`src/rtl/axis_read_ctrl.sv`:
```
`timescale 1ns/1ps
// AXI read-address sequencer for one stream: hands the word count to axis_read_data, then issues
// AR bursts capped by BURST_MAX and outstanding-beat credit. Define AXIS_READ_CTRL_4K_EN to split at 4 KB.
module axis_read_ctrl #(
   parameter int ADDR_WIDTH      = 32,
   parameter int CFG_DWIDTH      = 32,
   parameter int AXI_DATA_WIDTH  = 64,
   parameter int DATA_WIDTH      = 32,
   parameter int WIDTH_RATIO     = 2,
   parameter int BURST_MAX       = 16,
   parameter int OUTSTANDING_MAX = 64
) (
   input  logic                  clk,
   input  logic                  rst,
   input  logic [ADDR_WIDTH-1:0] cfg_address,
   input  logic [CFG_DWIDTH-1:0] cfg_length,
   input  logic                  cfg_valid,
   output logic                  cfg_ready,
   output logic [CFG_DWIDTH-1:0] data_cfg_length,
   output logic                  data_cfg_valid,
   input  logic                  data_cfg_ready,
   output logic [ADDR_WIDTH-1:0] axi_araddr,
   output logic [7:0]            axi_arlen,
   output logic                  axi_arvalid,
   input  logic                  axi_arready,
   input  logic                  axi_rbeat,
   output logic                  done
);
   localparam int CW          = CFG_DWIDTH;
   localparam int BYTE_SHIFT  = $clog2(AXI_DATA_WIDTH / 8);
   localparam int RATIO_SHIFT = $clog2(AXI_DATA_WIDTH / DATA_WIDTH);

   typedef enum logic [2:0] {
      IDLE   = 3'b001,
      CONFIG = 3'b010,
      ADDR   = 3'b100
   } state_t;

   state_t                state, state_n;
   logic [ADDR_WIDTH-1:0] addr, addr_n, araddr_n;
   logic [CW-1:0]         beats_rem, beats_rem_n, rem_after;
   logic [CW-1:0]         outstanding, outstanding_n, out_inc;
   logic [CW-1:0]         data_len_n, cur_burst, nb;
   logic [CW:0]           len_round;
   logic [7:0]            arlen_n;
   logic                  arvalid_n, done_n, hs;

   function automatic logic [CW-1:0] burst_cap(input logic [CW-1:0] rem);
      if (rem > CW'(BURST_MAX)) return CW'(BURST_MAX);
      else return rem;
   endfunction

`ifdef AXIS_READ_CTRL_4K_EN
   function automatic logic [CW-1:0] clamp_4k(input logic [CW-1:0] b, input logic [11:0] off);
      logic [12:0] to_4k;
      to_4k = (13'd4096 - {1'b0, off}) >> BYTE_SHIFT;
      if (CW'(to_4k) < b) return CW'(to_4k);
      else return b;
   endfunction
`endif

   function automatic logic fits(input logic [CW-1:0] o, input logic [CW-1:0] b);
      return ({1'b0, o} + {1'b0, b}) <= (CW+1)'(OUTSTANDING_MAX);
   endfunction

   assign cfg_ready      = (state == IDLE);
   assign data_cfg_valid = (state == CONFIG);

   // Next-state, burst planning and credit accounting.
   always_comb begin
      state_n     = state;
      addr_n      = addr;
      beats_rem_n = beats_rem;
      data_len_n  = data_cfg_length;
      araddr_n    = axi_araddr;
      arlen_n     = axi_arlen;
      arvalid_n   = axi_arvalid;
      done_n      = 1'b0;
      hs          = axi_arvalid & axi_arready;
      cur_burst   = CW'(axi_arlen) + CW'(1);
      rem_after   = beats_rem - cur_burst;
      len_round   = {1'b0, cfg_length} + (CW+1)'(WIDTH_RATIO - 1);
      out_inc     = hs ? (outstanding + cur_burst) : outstanding;
      // A return beat with nothing outstanding is ignored rather than wrapping.
      if (axi_rbeat && (out_inc != '0)) outstanding_n = out_inc - CW'(1);
      else outstanding_n = out_inc;
      nb = burst_cap(beats_rem);
`ifdef AXIS_READ_CTRL_4K_EN
      nb = clamp_4k(nb, addr[11:0]);
`endif
      case (state)
         IDLE: begin
            if (cfg_valid && (cfg_length != '0)) begin
               addr_n      = cfg_address;
               data_len_n  = cfg_length;
               beats_rem_n = CW'(len_round >> RATIO_SHIFT);
               state_n     = CONFIG;
            end else if (cfg_valid) begin
               done_n = 1'b1;
            end else begin
               done_n = 1'b0;
            end
         end
         CONFIG: begin
            if (data_cfg_ready) state_n = ADDR;
            else state_n = CONFIG;
         end
         ADDR: begin
            if (hs) begin
               addr_n      = addr + (ADDR_WIDTH'(cur_burst) << BYTE_SHIFT);
               beats_rem_n = rem_after;
               nb          = burst_cap(rem_after);
`ifdef AXIS_READ_CTRL_4K_EN
               nb          = clamp_4k(nb, addr_n[11:0]);
`endif
               if (rem_after == '0) begin
                  done_n    = 1'b1;
                  arvalid_n = 1'b0;
                  state_n   = IDLE;
               end else begin
                  // Present the next burst immediately when credit allows.
                  arvalid_n = fits(outstanding_n, nb);
                  araddr_n  = addr_n;
                  arlen_n   = 8'(nb - CW'(1));
               end
            end else if (!axi_arvalid) begin
               arvalid_n = fits(outstanding_n, nb);
               araddr_n  = addr;
               arlen_n   = 8'(nb - CW'(1));
            end else begin
               arvalid_n = 1'b1;
            end
         end
         default: begin
            state_n   = IDLE;
            arvalid_n = 1'b0;
         end
      endcase
   end

   // State register.
   always_ff @(posedge clk or posedge rst) begin
      if (rst) state <= IDLE;
      else state <= state_n;
   end

   // Datapath and output registers.
   always_ff @(posedge clk or posedge rst) begin
      if (rst) begin
         addr            <= '0;
         beats_rem       <= '0;
         outstanding     <= '0;
         data_cfg_length <= '0;
         axi_araddr      <= '0;
         axi_arlen       <= 8'd0;
         axi_arvalid     <= 1'b0;
         done            <= 1'b0;
      end else begin
         addr            <= addr_n;
         beats_rem       <= beats_rem_n;
         outstanding     <= outstanding_n;
         data_cfg_length <= data_len_n;
         axi_araddr      <= araddr_n;
         axi_arlen       <= arlen_n;
         axi_arvalid     <= arvalid_n;
         done            <= done_n;
      end
   end
endmodule

```
`config.mk`:
```
export PLATFORM = asap7
export DESIGN_NAME = axis_read_ctrl
export DESIGN_NICKNAME = d
export VERILOG_FILES = /design/src/rtl/axis_read_ctrl.sv
export SDC_FILE = /design/constraint.sdc
export NUM_CORES = 1
export LEC_CHECK = 0
export ABC_CLOCK_PERIOD_IN_PS = 1230
export BUFFER_PORTS_ARGS = -buffer_cell BUFx2_ASAP7_75t_R
export CAP_MARGIN = 30
export CORE_ASPECT_RATIO = 0.5
export CORE_UTILIZATION = 50
export CORNER = TC
export DETAILED_ROUTE_END_ITERATION = 7
export HOLD_SLACK_MARGIN = 12.0
export PLACE_DENSITY = 0.7
export RECOVER_POWER = 25
export SYNTH_ARGS = -nofsm -noshare
export SYNTH_HDL_FRONTEND = slang
export SYNTH_SLANG_ARGS = --single-unit
```
`constraint.sdc`:
```
# times in ps, capacitances in fF
create_clock -name clk -period 1230 [get_ports clk]
set_input_delay 61.5 -clock clk [delete_from_list [all_inputs] [get_ports clk]]
set_output_delay 61.5 -clock clk [all_outputs]
set_load 5 [all_outputs]
```
==> results of run 1 <==
## cells by family (layout without fill, tap and decap cells)
logic type      after synthesis  count (layout)
compound gates              562             562
flops                       170             170
other cells                   1             170
simple gates                653             653
buf+inv                     269             396
xor+xnor                    166             166
fa+ha+maj                    17              17
## metal layers
layer / GRT usage, % / vias up / routed length [µm] / share of wire, %
M7: 0 / - / 0 / 0
M6: 0 / 0 / 1 / 0.018
M5: 2.18 / 2 / 147 / 2.6
M4: 2.42 / 189 / 592 / 10
M3: 24.5 / 1311 / 2850 / 50
M2: 28.6 / 10600 / 2090 / 37
M1: - / 6979 / - / -
## worst max-delay path, stage by stage (launching register included)
cell and delay, ps:
DFFASRHQNx1_ASAP7_75t_R 107, INVx1_ASAP7_75t_R 40, OR2x2_ASAP7_75t_R 34, FAx1_ASAP7_75t_R 46
FAx1_ASAP7_75t_R 69, AO221x1_ASAP7_75t_R 44, AND4x1_ASAP7_75t_R 23, OA21x2_ASAP7_75t_R 41
OR4x1_ASAP7_75t_R 42, AO32x1_ASAP7_75t_R 44, OR5x1_ASAP7_75t_R 59, OR4x1_ASAP7_75t_R 50
OA211x2_ASAP7_75t_R 47, AO21x1_ASAP7_75t_R 35, AND2x2_ASAP7_75t_R 29, FAx1_ASAP7_75t_R 29
INVx1_ASAP7_75t_R 22, MAJx2_ASAP7_75t_R 31, MAJx2_ASAP7_75t_R 29, AO32x1_ASAP7_75t_R 52
AND2x2_ASAP7_75t_R 37, XNOR2x2_ASAP7_75t_R 28, OR4x1_ASAP7_75t_R 33, OR4x1_ASAP7_75t_R 37
OR5x1_ASAP7_75t_R 51, AOI21x1_ASAP7_75t_R 14
## cell type report
cell class                 count  area, µm²
clock buffer                  19       5.45
clock inverter                13       2.89
fill                        2547        201
inverter                     151       6.71
multi-input combinational   1398        154
sequential                   170       64.4
tap                          141       4.11
tie                          170       7.44
timing repair buffer         213       16.3
## flip-flops by register name (all words and copies together), names as in the netlist
| name | flops |
|---|---|
| outstanding | 32 |
| axi_arlen | 5 |
| beats_rem | 32 |
| axi_araddr | 32 |
| data_cfg_length | 32 |
| done | 1 |
| axi_arvalid | 1 |
| addr | 32 |
| state | 3 |
## placed cells by master, fill, tap and decap left out, types with 7 or more instances in the layout
| cell type | n |
|---|---|
| INVx1_ASAP7_75t_R | 147 |
| OR2x2_ASAP7_75t_R | 36 |
| OR5x1_ASAP7_75t_R | 22 |
| AO21x1_ASAP7_75t_R | 190 |
| MAJx2_ASAP7_75t_R | 10 |
| OA31x2_ASAP7_75t_R | 8 |
| AND2x2_ASAP7_75t_R | 98 |
| AOI21x1_ASAP7_75t_R | 44 |
| AO32x1_ASAP7_75t_R | 10 |
| OR4x1_ASAP7_75t_R | 55 |
| AOI22x1_ASAP7_75t_R | 18 |
| NAND2x1_ASAP7_75t_R | 86 |
| XOR2x2_ASAP7_75t_R | 55 |
| OA22x2_ASAP7_75t_R | 12 |
| DFFASRHQNx1_ASAP7_75t_R | 170 |
| BUFx16f_ASAP7_75t_R | 17 |
| OA211x2_ASAP7_75t_R | 53 |
| NOR2x1_ASAP7_75t_R | 56 |
| FAx1_ASAP7_75t_R | 7 |
| AOI211x1_ASAP7_75t_R | 13 |
| NAND3x1_ASAP7_75t_R | 14 |
| OAI21x1_ASAP7_75t_R | 61 |
| OA21x2_ASAP7_75t_R | 110 |
| OAI22x1_ASAP7_75t_R | 7 |
| XNOR2x2_ASAP7_75t_R | 105 |
| BUFx3_ASAP7_75t_R | 11 |
| OR3x1_ASAP7_75t_R | 68 |
| TIEHIx1_ASAP7_75t_R | 170 |
| AND5x1_ASAP7_75t_R | 26 |
| AND3x1_ASAP7_75t_R | 115 |
| BUFx2_ASAP7_75t_R | 202 |
| AND4x1_ASAP7_75t_R | 65 |
| AO221x1_ASAP7_75t_R | 11 |
| AO22x1_ASAP7_75t_R | 11 |
## path summary, 6_finish.rpt
| check | to | slack [ps] |
|---|---|---|
| worst max-delay path | axi_arvalid$_DFFE_PP0N_ | 125 |
| worst min-delay path | addr[6]$_DFFE_PP0P_ | 16 |
| worst max register to register | axi_arvalid$_DFFE_PP0N_ | 125 |
| worst min register to register | addr[5]$_DFFE_PP0P_ | 57 |
| max in group asynchronous | axi_araddr[14]$_DFFE_PP0P_ | 824 |
| min in group asynchronous | axi_arvalid$_DFFE_PP0N_ | 110 |
## through the flow
step	utilization [%]	power [mW]	worst slack, ps	instance area [µm²]	hold WS (ps)
3_3_place_gp	53.8	0.353	156	249	58.0
2_1_floorplan	-	0.333	190	243	56.0
5_1_grt	56.5	0.557	98.6	262	13.6
6_report	56.5	0.541	125	262	15.9
3_5_place_dp	53.8	0.354	142	249	58.3
4_1_cts	56.4	0.541	136	261	12.4
## report_power, final
group | total [mW] | internal (mW) | switching (mW) | leakage [nW]
combinational | 0.198 | 0.0905 | 0.108 | 190
clock | 0.185 | 0.101 | 0.0843 | 10.5
sequential | 0.158 | 0.140 | 0.0179 | 30.6
total | 0.541 | 0.331 | 0.210 | 231
==> impl_metrics.prom, run 1 <==
# TYPE chip_impl_metric gauge
chip_impl_info{name="status",value="complete, but fails checks"} 1
chip_impl_info{name="violations",value="max-slew violations"} 1
chip_impl_metric{name="floorplan.rows",unit=""} 56
chip_impl_metric{name="dp.cells",unit=""} 2187
chip_impl_metric{name="synth-async-reset-ratio",unit="%"} 100
chip_impl_info{name="synthFlopType",value="DFFASRHQNx1_ASAP7_75t_R"} 1
chip_impl_metric{name="worstMarginPinSlew",unit="ps"} 458
chip_impl_metric{name="fin_setup_tns",unit="ps"} 0
chip_impl_metric{name="chipHeight",unit="µm"} 17.3
chip_impl_metric{name="number_of_synthesized_register_bits",unit=""} 170
chip_impl_metric{name="wire_per_inst",unit="µm"} 2.50
chip_impl_metric{name="postCtsResizedCells",unit=""} 0
chip_impl_metric{name="netlist_area_pre_place",unit="µm²"} 235
chip_impl_metric{name="globalplace.congestion",unit=""} 0.605
chip_impl_metric{name="final_clock_skew",unit="ps"} 8.93
chip_impl_metric{name="vias_per_cell",unit=""} 8.41
chip_impl_metric{name="clkLatencyLatePin",unit="ps"} 84
chip_impl_info{name="timing.critical_path.from",value="axi_arlen[0]$_DFFE_PP0P_"} 1
chip_impl_metric{name="die_area",unit="µm²"} 566
chip_impl_metric{name="coreArea",unit="µm²"} 463
chip_impl_metric{name="max-vdd-ir-drop",unit="mV"} 1.22
chip_impl_metric{name="dpl.hpwl",unit="µm"} 4160
chip_impl_metric{name="clock_buffer_count_from_cts",unit=""} 17
chip_impl_metric{name="antennaDiodeCount",unit=""} 0
chip_impl_metric{name="grt_pass1_vias",unit=""} 17000
chip_impl_info{name="combinational_family_with_the_most_area_after_synthesis",value="compound AO/OA/AOI/OAI gates"} 1
chip_impl_metric{name="drc",unit=""} 0
chip_impl_metric{name="synth-compound-area-share",unit="%"} 26.8
chip_impl_metric{name="final_antenna_net_count",unit=""} 0
chip_impl_metric{name="required",unit="ps"} 1289
chip_impl_metric{name="fmax",unit="GHz"} 0.905
chip_impl_metric{name="synth-adder-area-share",unit="%"} 1.17
chip_impl_metric{name="initial_core_utilization",unit="%"} 50.8
chip_impl_info{name="clock_root_buffer",value="BUFx8_ASAP7_75t_R"} 1
chip_impl_info{name="hold_path.class",value="input pin to flip-flop"} 1
chip_impl_metric{name="cts-root-to-sink-buffers",unit=""} 2
chip_impl_metric{name="synth-warning-count",unit=""} 1
chip_impl_metric{name="pwr_density_cell",unit="nW/µm²"} 2070
chip_impl_metric{name="num_vias",unit=""} 19100
chip_impl_info{name="hold_path_startpoint",value="cfg_address[6]"} 1
chip_impl_metric{name="non_filler_instance_count_after_layout",unit=""} 2275
chip_impl_metric{name="path_clk_slew",unit="ps"} 17
chip_impl_metric{name="sinks_on_the_clock_net",unit=""} 170
chip_impl_metric{name="drtIter0Drc",unit=""} 474
chip_impl_info{name="critPathLaunchType",value="flip-flop"} 1
chip_impl_metric{name="setup_viol",unit=""} 0
chip_impl_info{name="post-synth-top-area-cell",value="DFFASRHQNx1_ASAP7_75t_R"} 1
chip_impl_metric{name="io-pin-count",unit=""} 146
chip_impl_metric{name="post-synth-top-area-fraction",unit="%"} 27.4
chip_impl_metric{name="synth_area_per_cell",unit="µm²"} 0.128
chip_impl_metric{name="routed_wl",unit="µm"} 5690
chip_impl_info{name="timing_worst_setup_path_type",value="flip-flop to flip-flop"} 1
chip_impl_metric{name="cts_hold_buffers",unit=""} 53
chip_impl_metric{name="globalRouteTotalUtil",unit="%"} 11.9
chip_impl_metric{name="number_of_stages_on_the_worst_hold_path",unit=""} 4
chip_impl_metric{name="hold_viol_final",unit=""} 0
chip_impl_metric{name="cts_post_setup_buffers_inserted",unit=""} 0
chip_impl_info{name="tritoncts",value="built"} 1
chip_impl_metric{name="max_slew_margin",unit="%"} -43.3
chip_impl_metric{name="p_leak",unit="nW"} 231
chip_impl_metric{name="sequential_to_total_area_share_from_yosys_stat",unit="%"} 27.4
chip_impl_info{name="grt_setup_unrepaired",value="false"} 1
chip_impl_metric{name="timing.critical_path.arrival",unit="ps"} 1164
chip_impl_metric{name="cp_max_fo",unit=""} 14
chip_impl_metric{name="synthDistinctLibCells",unit=""} 50
chip_impl_metric{name="cap_violations",unit=""} 0
chip_impl_metric{name="syn_to_final_growth",unit="%"} 11.3
chip_impl_info{name="synth.cells.most_frequent",value="190 x AO21x1_ASAP7_75t_R, 170 x DFFASRHQNx1_ASAP7_75t_R, 147 x INVx1_ASAP7_75t_R"} 1
chip_impl_info{name="regToRegStartpoint",value="axi_arlen[0]$_DFFE_PP0P_"} 1
chip_impl_metric{name="syn-instance-count",unit=""} 1838
chip_impl_info{name="ys_top_cells_by_area",value="DFFASRHQNx1_ASAP7_75t_R 27%, XNOR2x2_ASAP7_75t_R 7.2%, AO21x1_ASAP7_75t_R 7.1%, OA21x2_ASAP7_75t_R 4.8%, AND3x1_ASAP7_75t_R 4.3%"} 1
chip_impl_metric{name="layout-drive-gt1-share",unit="%"} 35.3
chip_impl_info{name="synth_most_common_cell",value="AO21x1_ASAP7_75t_R"} 1
chip_impl_metric{name="synth_simple_gate_area_share",unit="%"} 26.4
chip_impl_metric{name="first_pass_iters",unit=""} 4
chip_impl_metric{name="gr_overflow_total",unit=""} 0
chip_impl_metric{name="grt_max_degree",unit=""} 75
chip_impl_metric{name="ctsHtreeMaxLevel",unit=""} 4
chip_impl_metric{name="layout_worst_path_cycle_share",unit="%"} 89.8
chip_impl_metric{name="io_buffers",unit=""} 145
chip_impl_metric{name="final_nets",unit=""} 2198
chip_impl_metric{name="timing.reg2reg.worst_path_depth",unit=""} 25
chip_impl_info{name="endpoint_kind",value="flip-flop"} 1
chip_impl_metric{name="slew_violations",unit=""} 121
chip_impl_metric{name="first_pass_grt_wire_length",unit="µm"} 8800
chip_impl_metric{name="final_period_minus_worst_setup_slack",unit="ps"} 1105
chip_impl_metric{name="chipWidth",unit="µm"} 32.7
chip_impl_metric{name="post_synthesis_share_of_cell_area_spent_on_xor_and_xnor_gates",unit="%"} 11.4
No activity file was read; power rests on OpenSTA's default activity.
==> inputs of run 2 (changes only) <==
--- a/config.mk
+++ b/config.mk
@@ -6,14 +6,14 @@
 export NUM_CORES = 1
 export LEC_CHECK = 0
 export ABC_CLOCK_PERIOD_IN_PS = 1230
-export BUFFER_PORTS_ARGS = -buffer_cell BUFx2_ASAP7_75t_R
 export CAP_MARGIN = 30
 export CORE_ASPECT_RATIO = 0.5
 export CORE_UTILIZATION = 50
 export CORNER = TC
 export DETAILED_ROUTE_END_ITERATION = 7
+export DONT_BUFFER_PORTS = 1
 export HOLD_SLACK_MARGIN = 12.0
-export PLACE_DENSITY = 0.7
+export PLACE_DENSITY = 0.68
 export RECOVER_POWER = 25
 export SYNTH_ARGS = -nofsm -noshare
 export SYNTH_HDL_FRONTEND = slang
==> run 2 against run 1 <==
Net effect:
- clock skew down 0.80 ps
- worst setup slack improved by 2.9 ps
- combinational power is 3% lower
- core utilization down 0.80 points
- non-clock buffer count is 57 lower
- sequential power about the same
- die area unchanged
- register-to-register slack better by 3 ps
- final area down 1.4%
- first-iteration DRC count is 2.5% higher
- total power is 0.11% lower
- the flow finishes with violations (max-capacitance violations, max-slew violations)
- critical path depth fell by 1
- largest cell class unchanged
==> impl_metrics.prom, run 2 (synthesis results as in run 1) <==
# TYPE chip_impl_metric gauge
chip_impl_metric{name="dpl-instance-area",unit="µm²"} 240
chip_impl_info{name="critPathLaunchType",value="flip-flop"} 1
chip_impl_metric{name="grt_pass1_vias",unit=""} 16800
chip_impl_metric{name="cap_violations",unit=""} 1
chip_impl_metric{name="dpl_worst_slack",unit="ps"} 145
chip_impl_metric{name="final_clock_skew",unit="ps"} 8.13
chip_impl_metric{name="io-pin-count",unit=""} 146
chip_impl_metric{name="clock_buffer_count_from_cts",unit=""} 17
chip_impl_metric{name="dpl.hpwl",unit="µm"} 4140
chip_impl_info{name="timing.critical_path.from",value="axi_arlen[0]$_DFFE_PP0P_"} 1
chip_impl_metric{name="timing.critical_path.arrival",unit="ps"} 1161
chip_impl_info{name="top_sig_layer",value="M5"} 1
chip_impl_metric{name="p_leak",unit="nW"} 229
chip_impl_metric{name="postCtsResizedCells",unit=""} 0
chip_impl_metric{name="post-route-worst-setup-slack",unit="ps"} 128
chip_impl_metric{name="required",unit="ps"} 1289
chip_impl_metric{name="ctsHtreeMaxLevel",unit=""} 4
chip_impl_metric{name="layout_worst_path_cycle_share",unit="%"} 89.6
chip_impl_info{name="timing_worst_setup_path_type",value="flip-flop to flip-flop"} 1
chip_impl_info{name="clock_root_buffer",value="BUFx8_ASAP7_75t_R"} 1
chip_impl_info{name="timing.critical_path.mode_cell",value="OR4x1_ASAP7_75t_R"} 1
chip_impl_metric{name="drtIter0Drc",unit=""} 486
chip_impl_metric{name="fin_setup_tns",unit="ps"} 0
chip_impl_metric{name="wl_m2",unit="µm"} 2150
chip_impl_metric{name="num_vias",unit=""} 18900
chip_impl_metric{name="layout-drive-gt1-share",unit="%"} 33.6
chip_impl_metric{name="grt_max_degree",unit=""} 94
chip_impl_metric{name="worstMarginPinSlew",unit="ps"} 730
chip_impl_metric{name="hold_viol_final",unit=""} 0
chip_impl_metric{name="routed_wl",unit="µm"} 5830
chip_impl_metric{name="chipWidth",unit="µm"} 32.7
chip_impl_metric{name="syn_to_final_growth",unit="%"} 9.76
chip_impl_metric{name="wl_m3",unit="µm"} 2920
chip_impl_metric{name="path_clk_slew",unit="ps"} 18
chip_impl_info{name="critical-path-top-delay-family",value="simple AND/OR/NAND/NOR gates"} 1
chip_impl_info{name="layout.cells.most_common",value="AO21x1_ASAP7_75t_R"} 1
chip_impl_metric{name="max-vdd-ir-drop",unit="mV"} 1.26
chip_impl_metric{name="final_nets",unit=""} 2141
chip_impl_metric{name="setup_viol",unit=""} 0
chip_impl_metric{name="fmax",unit="GHz"} 0.907
chip_impl_info{name="violations",value="max-capacitance violations, max-slew violations"} 1
chip_impl_metric{name="layout.cell_area.non_filler",unit="µm²"} 258
chip_impl_metric{name="cp_max_fo",unit=""} 14
chip_impl_metric{name="initial_core_utilization",unit="%"} 50.8
chip_impl_info{name="regToRegStartpoint",value="axi_arlen[0]$_DFFE_PP0P_"} 1
chip_impl_info{name="most_used_cells_in_the_layout_excluding_fill_and_tap_cells",value="190 x AO21x1_ASAP7_75t_R, 170 x DFFASRHQNx1_ASAP7_75t_R, 170 x TIEHIx1_ASAP7_75t_R"} 1
chip_impl_info{name="endpoint_kind",value="flip-flop"} 1
chip_impl_info{name="status",value="complete, but fails checks"} 1
chip_impl_metric{name="slew_violations",unit=""} 173
chip_impl_metric{name="cts_post_setup_buffers_inserted",unit=""} 0
chip_impl_info{name="hold_path.class",value="input pin to flip-flop"} 1
chip_impl_metric{name="antennaDiodeCount",unit=""} 0
chip_impl_metric{name="gr_overflow_total",unit=""} 0
chip_impl_metric{name="final_antenna_net_count",unit=""} 0
chip_impl_metric{name="coreArea",unit="µm²"} 463
chip_impl_metric{name="pwr_density_cell",unit="nW/µm²"} 2100
chip_impl_info{name="critical_path.slowest_cell",value="DFFASRHQNx1_ASAP7_75t_R"} 1
chip_impl_metric{name="clkLatencyLatePin",unit="ps"} 84
chip_impl_metric{name="first_pass_grt_wire_length",unit="µm"} 8930
chip_impl_metric{name="max_slew_margin",unit="%"} -128
chip_impl_metric{name="m4_wirelength",unit="µm"} 571
chip_impl_metric{name="final_period_minus_worst_setup_slack",unit="ps"} 1102
chip_impl_info{name="hold_path_startpoint",value="axi_arready"} 1
chip_impl_metric{name="floorplan.rows",unit=""} 56
chip_impl_metric{name="sinks_on_the_clock_net",unit=""} 170
chip_impl_metric{name="critPathMaxStageDelay",unit="ps"} 108
chip_impl_metric{name="vias_per_cell",unit=""} 8.50
chip_impl_metric{name="chipHeight",unit="µm"} 17.3
chip_impl_metric{name="die_area",unit="µm²"} 566
chip_impl_metric{name="critical_path_buf_inv_count",unit=""} 1
chip_impl_metric{name="first_pass_iters",unit=""} 4
chip_impl_metric{name="globalRouteTotalUtil",unit="%"} 12.1
chip_impl_info{name="grt_setup_unrepaired",value="false"} 1
chip_impl_info{name="cp_cell_sequence",value="XNOR2x2, FAx1, FAx1, AO221x1, AND4x1, OA21x2, OR4x1, AO32x1, OR5x1, OR4x1, OA211x2, AO21x1, AND2x2, FAx1, INVx1, MAJx2, MAJx2, AO32x1, AND2x2, XNOR2x2, OR4x1, OR4x1, OR5x1, AOI21x1"} 1
chip_impl_metric{name="cts-root-to-sink-buffers",unit=""} 2
chip_impl_metric{name="drc",unit=""} 0
chip_impl_metric{name="io_buffers",unit=""} 0
chip_impl_metric{name="finalPower",unit="µW"} 541
chip_impl_metric{name="globalplace.congestion",unit=""} 0.601
chip_impl_metric{name="wire_per_inst",unit="µm"} 2.63
chip_impl_info{name="tritoncts",value="built"} 1
run 2: path summary, 6_finish.rpt:
check / slack [ps] / cells after the start / end
min: 17 / 3 / axi_arvalid$_DFFE_PP0N_
min in group asynchronous: 178 / 2 / outstanding[18]$_DFF_PP0_
min reg2reg: 58 / 1 / axi_araddr[11]$_DFFE_PP0P_
max: 128 / 24 / axi_arvalid$_DFFE_PP0N_
max in group asynchronous: 633 / 3 / axi_araddr[19]$_DFFE_PP0P_
max reg2reg: 128 / 24 / axi_arvalid$_DFFE_PP0N_
run 2: stage by stage:
step	utilization, %	hold slack (ps)	std cells
after CTS	55.7	12.2	2216
after floorplan	-	56.0	2007
final	55.7	16.6	2218
after global routing	55.7	12.4	2218
after detailed placement	51.8	58.1	2047
after global placement	51.5	57.5	2044
run 2: final cells by class:
type	instances	area, µm²
Clock buffer	18	5.48
Clock inverter	14	2.90
Fill cell	2536	205
Inverter	151	6.71
Multi-Input combinational cell	1398	154
Sequential cell	170	64.4
Tap cell	141	4.11
Tie cell	170	7.44
Timing Repair Buffer	156	12.5
run 2: layer usage:
layer / GRT usage [%] / vias to the layer above
M7: 0 / -
M6: 0 / 0
M5: 2.15 / 0
M4: 2.52 / 184
M3: 25.7 / 1246
M2: 28.4 / 10600
M1: - / 6867
run 2: repair_timing:
action,CTS,global route
hold buffers,137,2
hold endpoints to repair,122,2
endpoints found under the setup margin,0,0
run 2: report_power, final:
group / switching (mW) / internal (mW) / leakage, nW
clock network: 0.0874 / 0.104 / 11.0
logic: 0.104 / 0.0874 / 188
registers: 0.0179 / 0.140 / 30.6
run 2: tightest hold or removal path, delay by kind of cell:
kind	cells	cell delay, ps
compound gates	3	48
==> inputs of run 3 (changes only) <==
--- a/config.mk
+++ b/config.mk
@@ -14,7 +14,6 @@
 export DONT_BUFFER_PORTS = 1
 export HOLD_SLACK_MARGIN = 12.0
 export PLACE_DENSITY = 0.68
-export RECOVER_POWER = 25
 export SYNTH_ARGS = -nofsm -noshare
 export SYNTH_HDL_FRONTEND = slang
 export SYNTH_SLANG_ARGS = --single-unit
==> run 3 against run 2 <==
Net effect:
- the run now ends clean
- final area is essentially flat
- critical path type unchanged
- critical path depth is the same
- sequential power is essentially flat
- largest power group unchanged
- highest routed layer unchanged
==> impl_metrics.prom, run 3 (synthesis results as in run 1) <==
# TYPE chip_impl_metric gauge
chip_impl_metric{name="p_leak",unit="nW"} 230
chip_impl_metric{name="post-route-worst-setup-slack",unit="ps"} 128
chip_impl_metric{name="die_area",unit="µm²"} 566
chip_impl_metric{name="floorplan.rows",unit=""} 56
chip_impl_metric{name="chipHeight",unit="µm"} 17.3
chip_impl_metric{name="non_filler_instance_count_after_layout",unit=""} 2218
chip_impl_metric{name="slew_violations",unit=""} 0
chip_impl_info{name="clock_root_buffer",value="BUFx8_ASAP7_75t_R"} 1
chip_impl_metric{name="pwr_density_cell",unit="nW/µm²"} 2090
chip_impl_metric{name="postCtsResizedCells",unit=""} 0
chip_impl_metric{name="fmax",unit="GHz"} 0.907
chip_impl_metric{name="cts-root-to-sink-buffers",unit=""} 2
chip_impl_metric{name="cts_post_setup_buffers_inserted",unit=""} 0
chip_impl_info{name="status",value="finished, final reports clean"} 1
chip_impl_metric{name="layout_worst_path_cycle_share",unit="%"} 89.6
chip_impl_info{name="tritoncts",value="built"} 1
chip_impl_metric{name="antennaDiodeCount",unit=""} 0
chip_impl_metric{name="dpl_worst_slack",unit="ps"} 145
chip_impl_metric{name="cts_hold_buffers",unit=""} 137
chip_impl_metric{name="max_slew_margin",unit="%"} 14.2
chip_impl_metric{name="cp_max_fo",unit=""} 14
chip_impl_metric{name="fin_setup_tns",unit="ps"} 0
chip_impl_metric{name="final_nets",unit=""} 2141
chip_impl_metric{name="timing.critical_path.arrival",unit="ps"} 1161
chip_impl_metric{name="worstMarginPinSlew",unit="ps"} 275
chip_impl_info{name="hold_path.class",value="input pin to flip-flop"} 1
chip_impl_metric{name="sw_frac_of_total",unit="%"} 38.8
chip_impl_metric{name="cap_violations",unit=""} 0
chip_impl_metric{name="layout-drive-gt1-share",unit="%"} 33.6
chip_impl_metric{name="path_clk_slew",unit="ps"} 18
chip_impl_metric{name="first_pass_grt_wire_length",unit="µm"} 8930
chip_impl_info{name="layout.cells.most_common",value="AO21x1_ASAP7_75t_R"} 1
chip_impl_metric{name="globalRouteTotalUtil",unit="%"} 12.1
chip_impl_metric{name="syn_to_final_growth",unit="%"} 9.81
chip_impl_metric{name="grt_pass1_vias",unit=""} 16800
chip_impl_info{name="most_used_cells_in_the_layout_excluding_fill_and_tap_cells",value="190 x AO21x1_ASAP7_75t_R, 170 x DFFASRHQNx1_ASAP7_75t_R, 170 x TIEHIx1_ASAP7_75t_R"} 1
chip_impl_metric{name="multi_input_gate_area_in_the_final_layout",unit="µm²"} 154
chip_impl_info{name="critPathLaunchType",value="flip-flop"} 1
chip_impl_metric{name="clkLatencyLatePin",unit="ps"} 84
chip_impl_metric{name="setup_viol",unit=""} 0
chip_impl_metric{name="final_antenna_net_count",unit=""} 0
chip_impl_metric{name="dp.cells",unit=""} 2047
chip_impl_metric{name="logic_pwr_share",unit="%"} 35.5
chip_impl_metric{name="drc",unit=""} 0
chip_impl_metric{name="io_buffers",unit=""} 0
chip_impl_metric{name="gr_overflow_total",unit=""} 0
chip_impl_metric{name="layout.cell_area.non_filler",unit="µm²"} 258
chip_impl_metric{name="nFillCells",unit=""} 2535
chip_impl_metric{name="coreArea",unit="µm²"} 463
chip_impl_metric{name="total_switching_power",unit="µW"} 210
chip_impl_metric{name="io-pin-count",unit=""} 146
chip_impl_metric{name="dpl.hpwl",unit="µm"} 4140
chip_impl_metric{name="routed_wl",unit="µm"} 5830
chip_impl_metric{name="clock_buffer_count_from_cts",unit=""} 17
chip_impl_info{name="endpoint_kind",value="flip-flop"} 1
chip_impl_metric{name="ctsHtreeMaxLevel",unit=""} 4
chip_impl_metric{name="dpl-instance-area",unit="µm²"} 240
chip_impl_metric{name="seq_power_share",unit="%"} 29.1
chip_impl_metric{name="num_vias",unit=""} 18900
chip_impl_metric{name="internal-power",unit="µW"} 331
chip_impl_metric{name="share_clk_of_total_power",unit="%"} 35.4
chip_impl_metric{name="final_clock_skew",unit="ps"} 8.13
chip_impl_info{name="regToRegStartpoint",value="axi_arlen[0]$_DFFE_PP0P_"} 1
chip_impl_metric{name="drtIter0Drc",unit=""} 488
chip_impl_info{name="grt_setup_unrepaired",value="false"} 1
chip_impl_metric{name="wire_per_inst",unit="µm"} 2.63
chip_impl_metric{name="vias_per_cell",unit=""} 8.52
chip_impl_info{name="hold_path_startpoint",value="axi_arready"} 1
chip_impl_metric{name="initial_core_utilization",unit="%"} 50.8
chip_impl_metric{name="first_pass_iters",unit=""} 4
chip_impl_metric{name="sinks_on_the_clock_net",unit=""} 170
chip_impl_info{name="timing_worst_setup_path_type",value="flip-flop to flip-flop"} 1
chip_impl_metric{name="final_period_minus_worst_setup_slack",unit="ps"} 1102
chip_impl_metric{name="required",unit="ps"} 1289
chip_impl_metric{name="grt_max_degree",unit=""} 94
chip_impl_info{name="timing.critical_path.from",value="axi_arlen[0]$_DFFE_PP0P_"} 1
chip_impl_metric{name="chipWidth",unit="µm"} 32.7
chip_impl_metric{name="globalplace.congestion",unit=""} 0.601
chip_impl_metric{name="hold_viol_final",unit=""} 0
chip_impl_metric{name="max-vdd-ir-drop",unit="mV"} 1.26
chip_impl_metric{name="sequential_cell_area",unit="µm²"} 64.4
[run 3: changes by cell type in the layout (fill, tap and decap cells not counted)]
cell / previous run / this run
BUFx2_ASAP7_75t_R: 140 / 139
BUFx6f_ASAP7_75t_R: 0 / 1
INVx1_ASAP7_75t_R: 147 / 146
INVx4_ASAP7_75t_R: 2 / 3
[run 3: per-stage QoR]
| step | power, mW | hold slack (ps) | utilization (%) |
|---|---|---|---|
| 2_1_floorplan | 0.333 | 56.0 | - |
| 3_3_place_gp | 0.344 | 57.5 | 51.5 |
| 3_5_place_dp | 0.345 | 58.1 | 51.8 |
| 4_1_cts | 0.541 | 12.2 | 55.7 |
| 5_1_grt | 0.557 | 12.4 | 55.8 |
| 6_report | 0.540 | 16.6 | 55.8 |
[run 3: worst max-delay path, stage by stage, from the launching register on]
cell and delay (ps):
DFFASRHQNx1_ASAP7_75t_R 108, XNOR2x2_ASAP7_75t_R 64, FAx1_ASAP7_75t_R 54, FAx1_ASAP7_75t_R 70
AO221x1_ASAP7_75t_R 44, AND4x1_ASAP7_75t_R 24, OA21x2_ASAP7_75t_R 42, OR4x1_ASAP7_75t_R 41
AO32x1_ASAP7_75t_R 45, OR5x1_ASAP7_75t_R 58, OR4x1_ASAP7_75t_R 49, OA211x2_ASAP7_75t_R 46
AO21x1_ASAP7_75t_R 35, AND2x2_ASAP7_75t_R 28, FAx1_ASAP7_75t_R 28, INVx1_ASAP7_75t_R 21
MAJx2_ASAP7_75t_R 31, MAJx2_ASAP7_75t_R 29, AO32x1_ASAP7_75t_R 52, AND2x2_ASAP7_75t_R 37
XNOR2x2_ASAP7_75t_R 28, OR4x1_ASAP7_75t_R 33, OR4x1_ASAP7_75t_R 38, OR5x1_ASAP7_75t_R 52
AOI21x1_ASAP7_75t_R 14
[run 3: metal layers]
layer	vias up	wire length [µm]	global-route usage, %
M1	6867	-	-
M2	10600	2160	28.4
M3	1251	2930	25.7
M4	184	567	2.52
M5	0	180	2.15
M6	0	0	0
M7	-	0	0
[run 3: worst paths after layout]
kind                       slack (ps)                          to  cells past startpoint
setup reg to reg                  128     axi_arvalid$_DFFE_PP0N_                     24
hold / removal                     17     axi_arvalid$_DFFE_PP0N_                      3
setup / recovery                  128     axi_arvalid$_DFFE_PP0N_                     24
max in group asynchronous        1000  axi_araddr[19]$_DFFE_PP0P_                      3
hold reg to reg                    58  axi_araddr[11]$_DFFE_PP0P_                      1
min in group asynchronous          20   outstanding[18]$_DFF_PP0_                      2
[run 3: area by class of cell]
class,instances,area share (%)
inverter,151,2.61
timing repair buffer,156,4.88
clock inverter,14,1.12
sequential,170,25.0
multi-input combinational,1398,59.8
tie,170,2.88
tap,141,1.59
clock buffer,18,2.12
[run 3: power groups by stage]
stage | combinational, mW | sequential [mW] | clock (mW)
global route | 0.200 | 0.158 | 0.198
detailed placement | 0.184 | 0.160 | 0
finish | 0.192 | 0.158 | 0.191
floorplan | 0.180 | 0.153 | 0
CTS | 0.191 | 0.157 | 0.193
global placement | 0.184 | 0.160 | 0
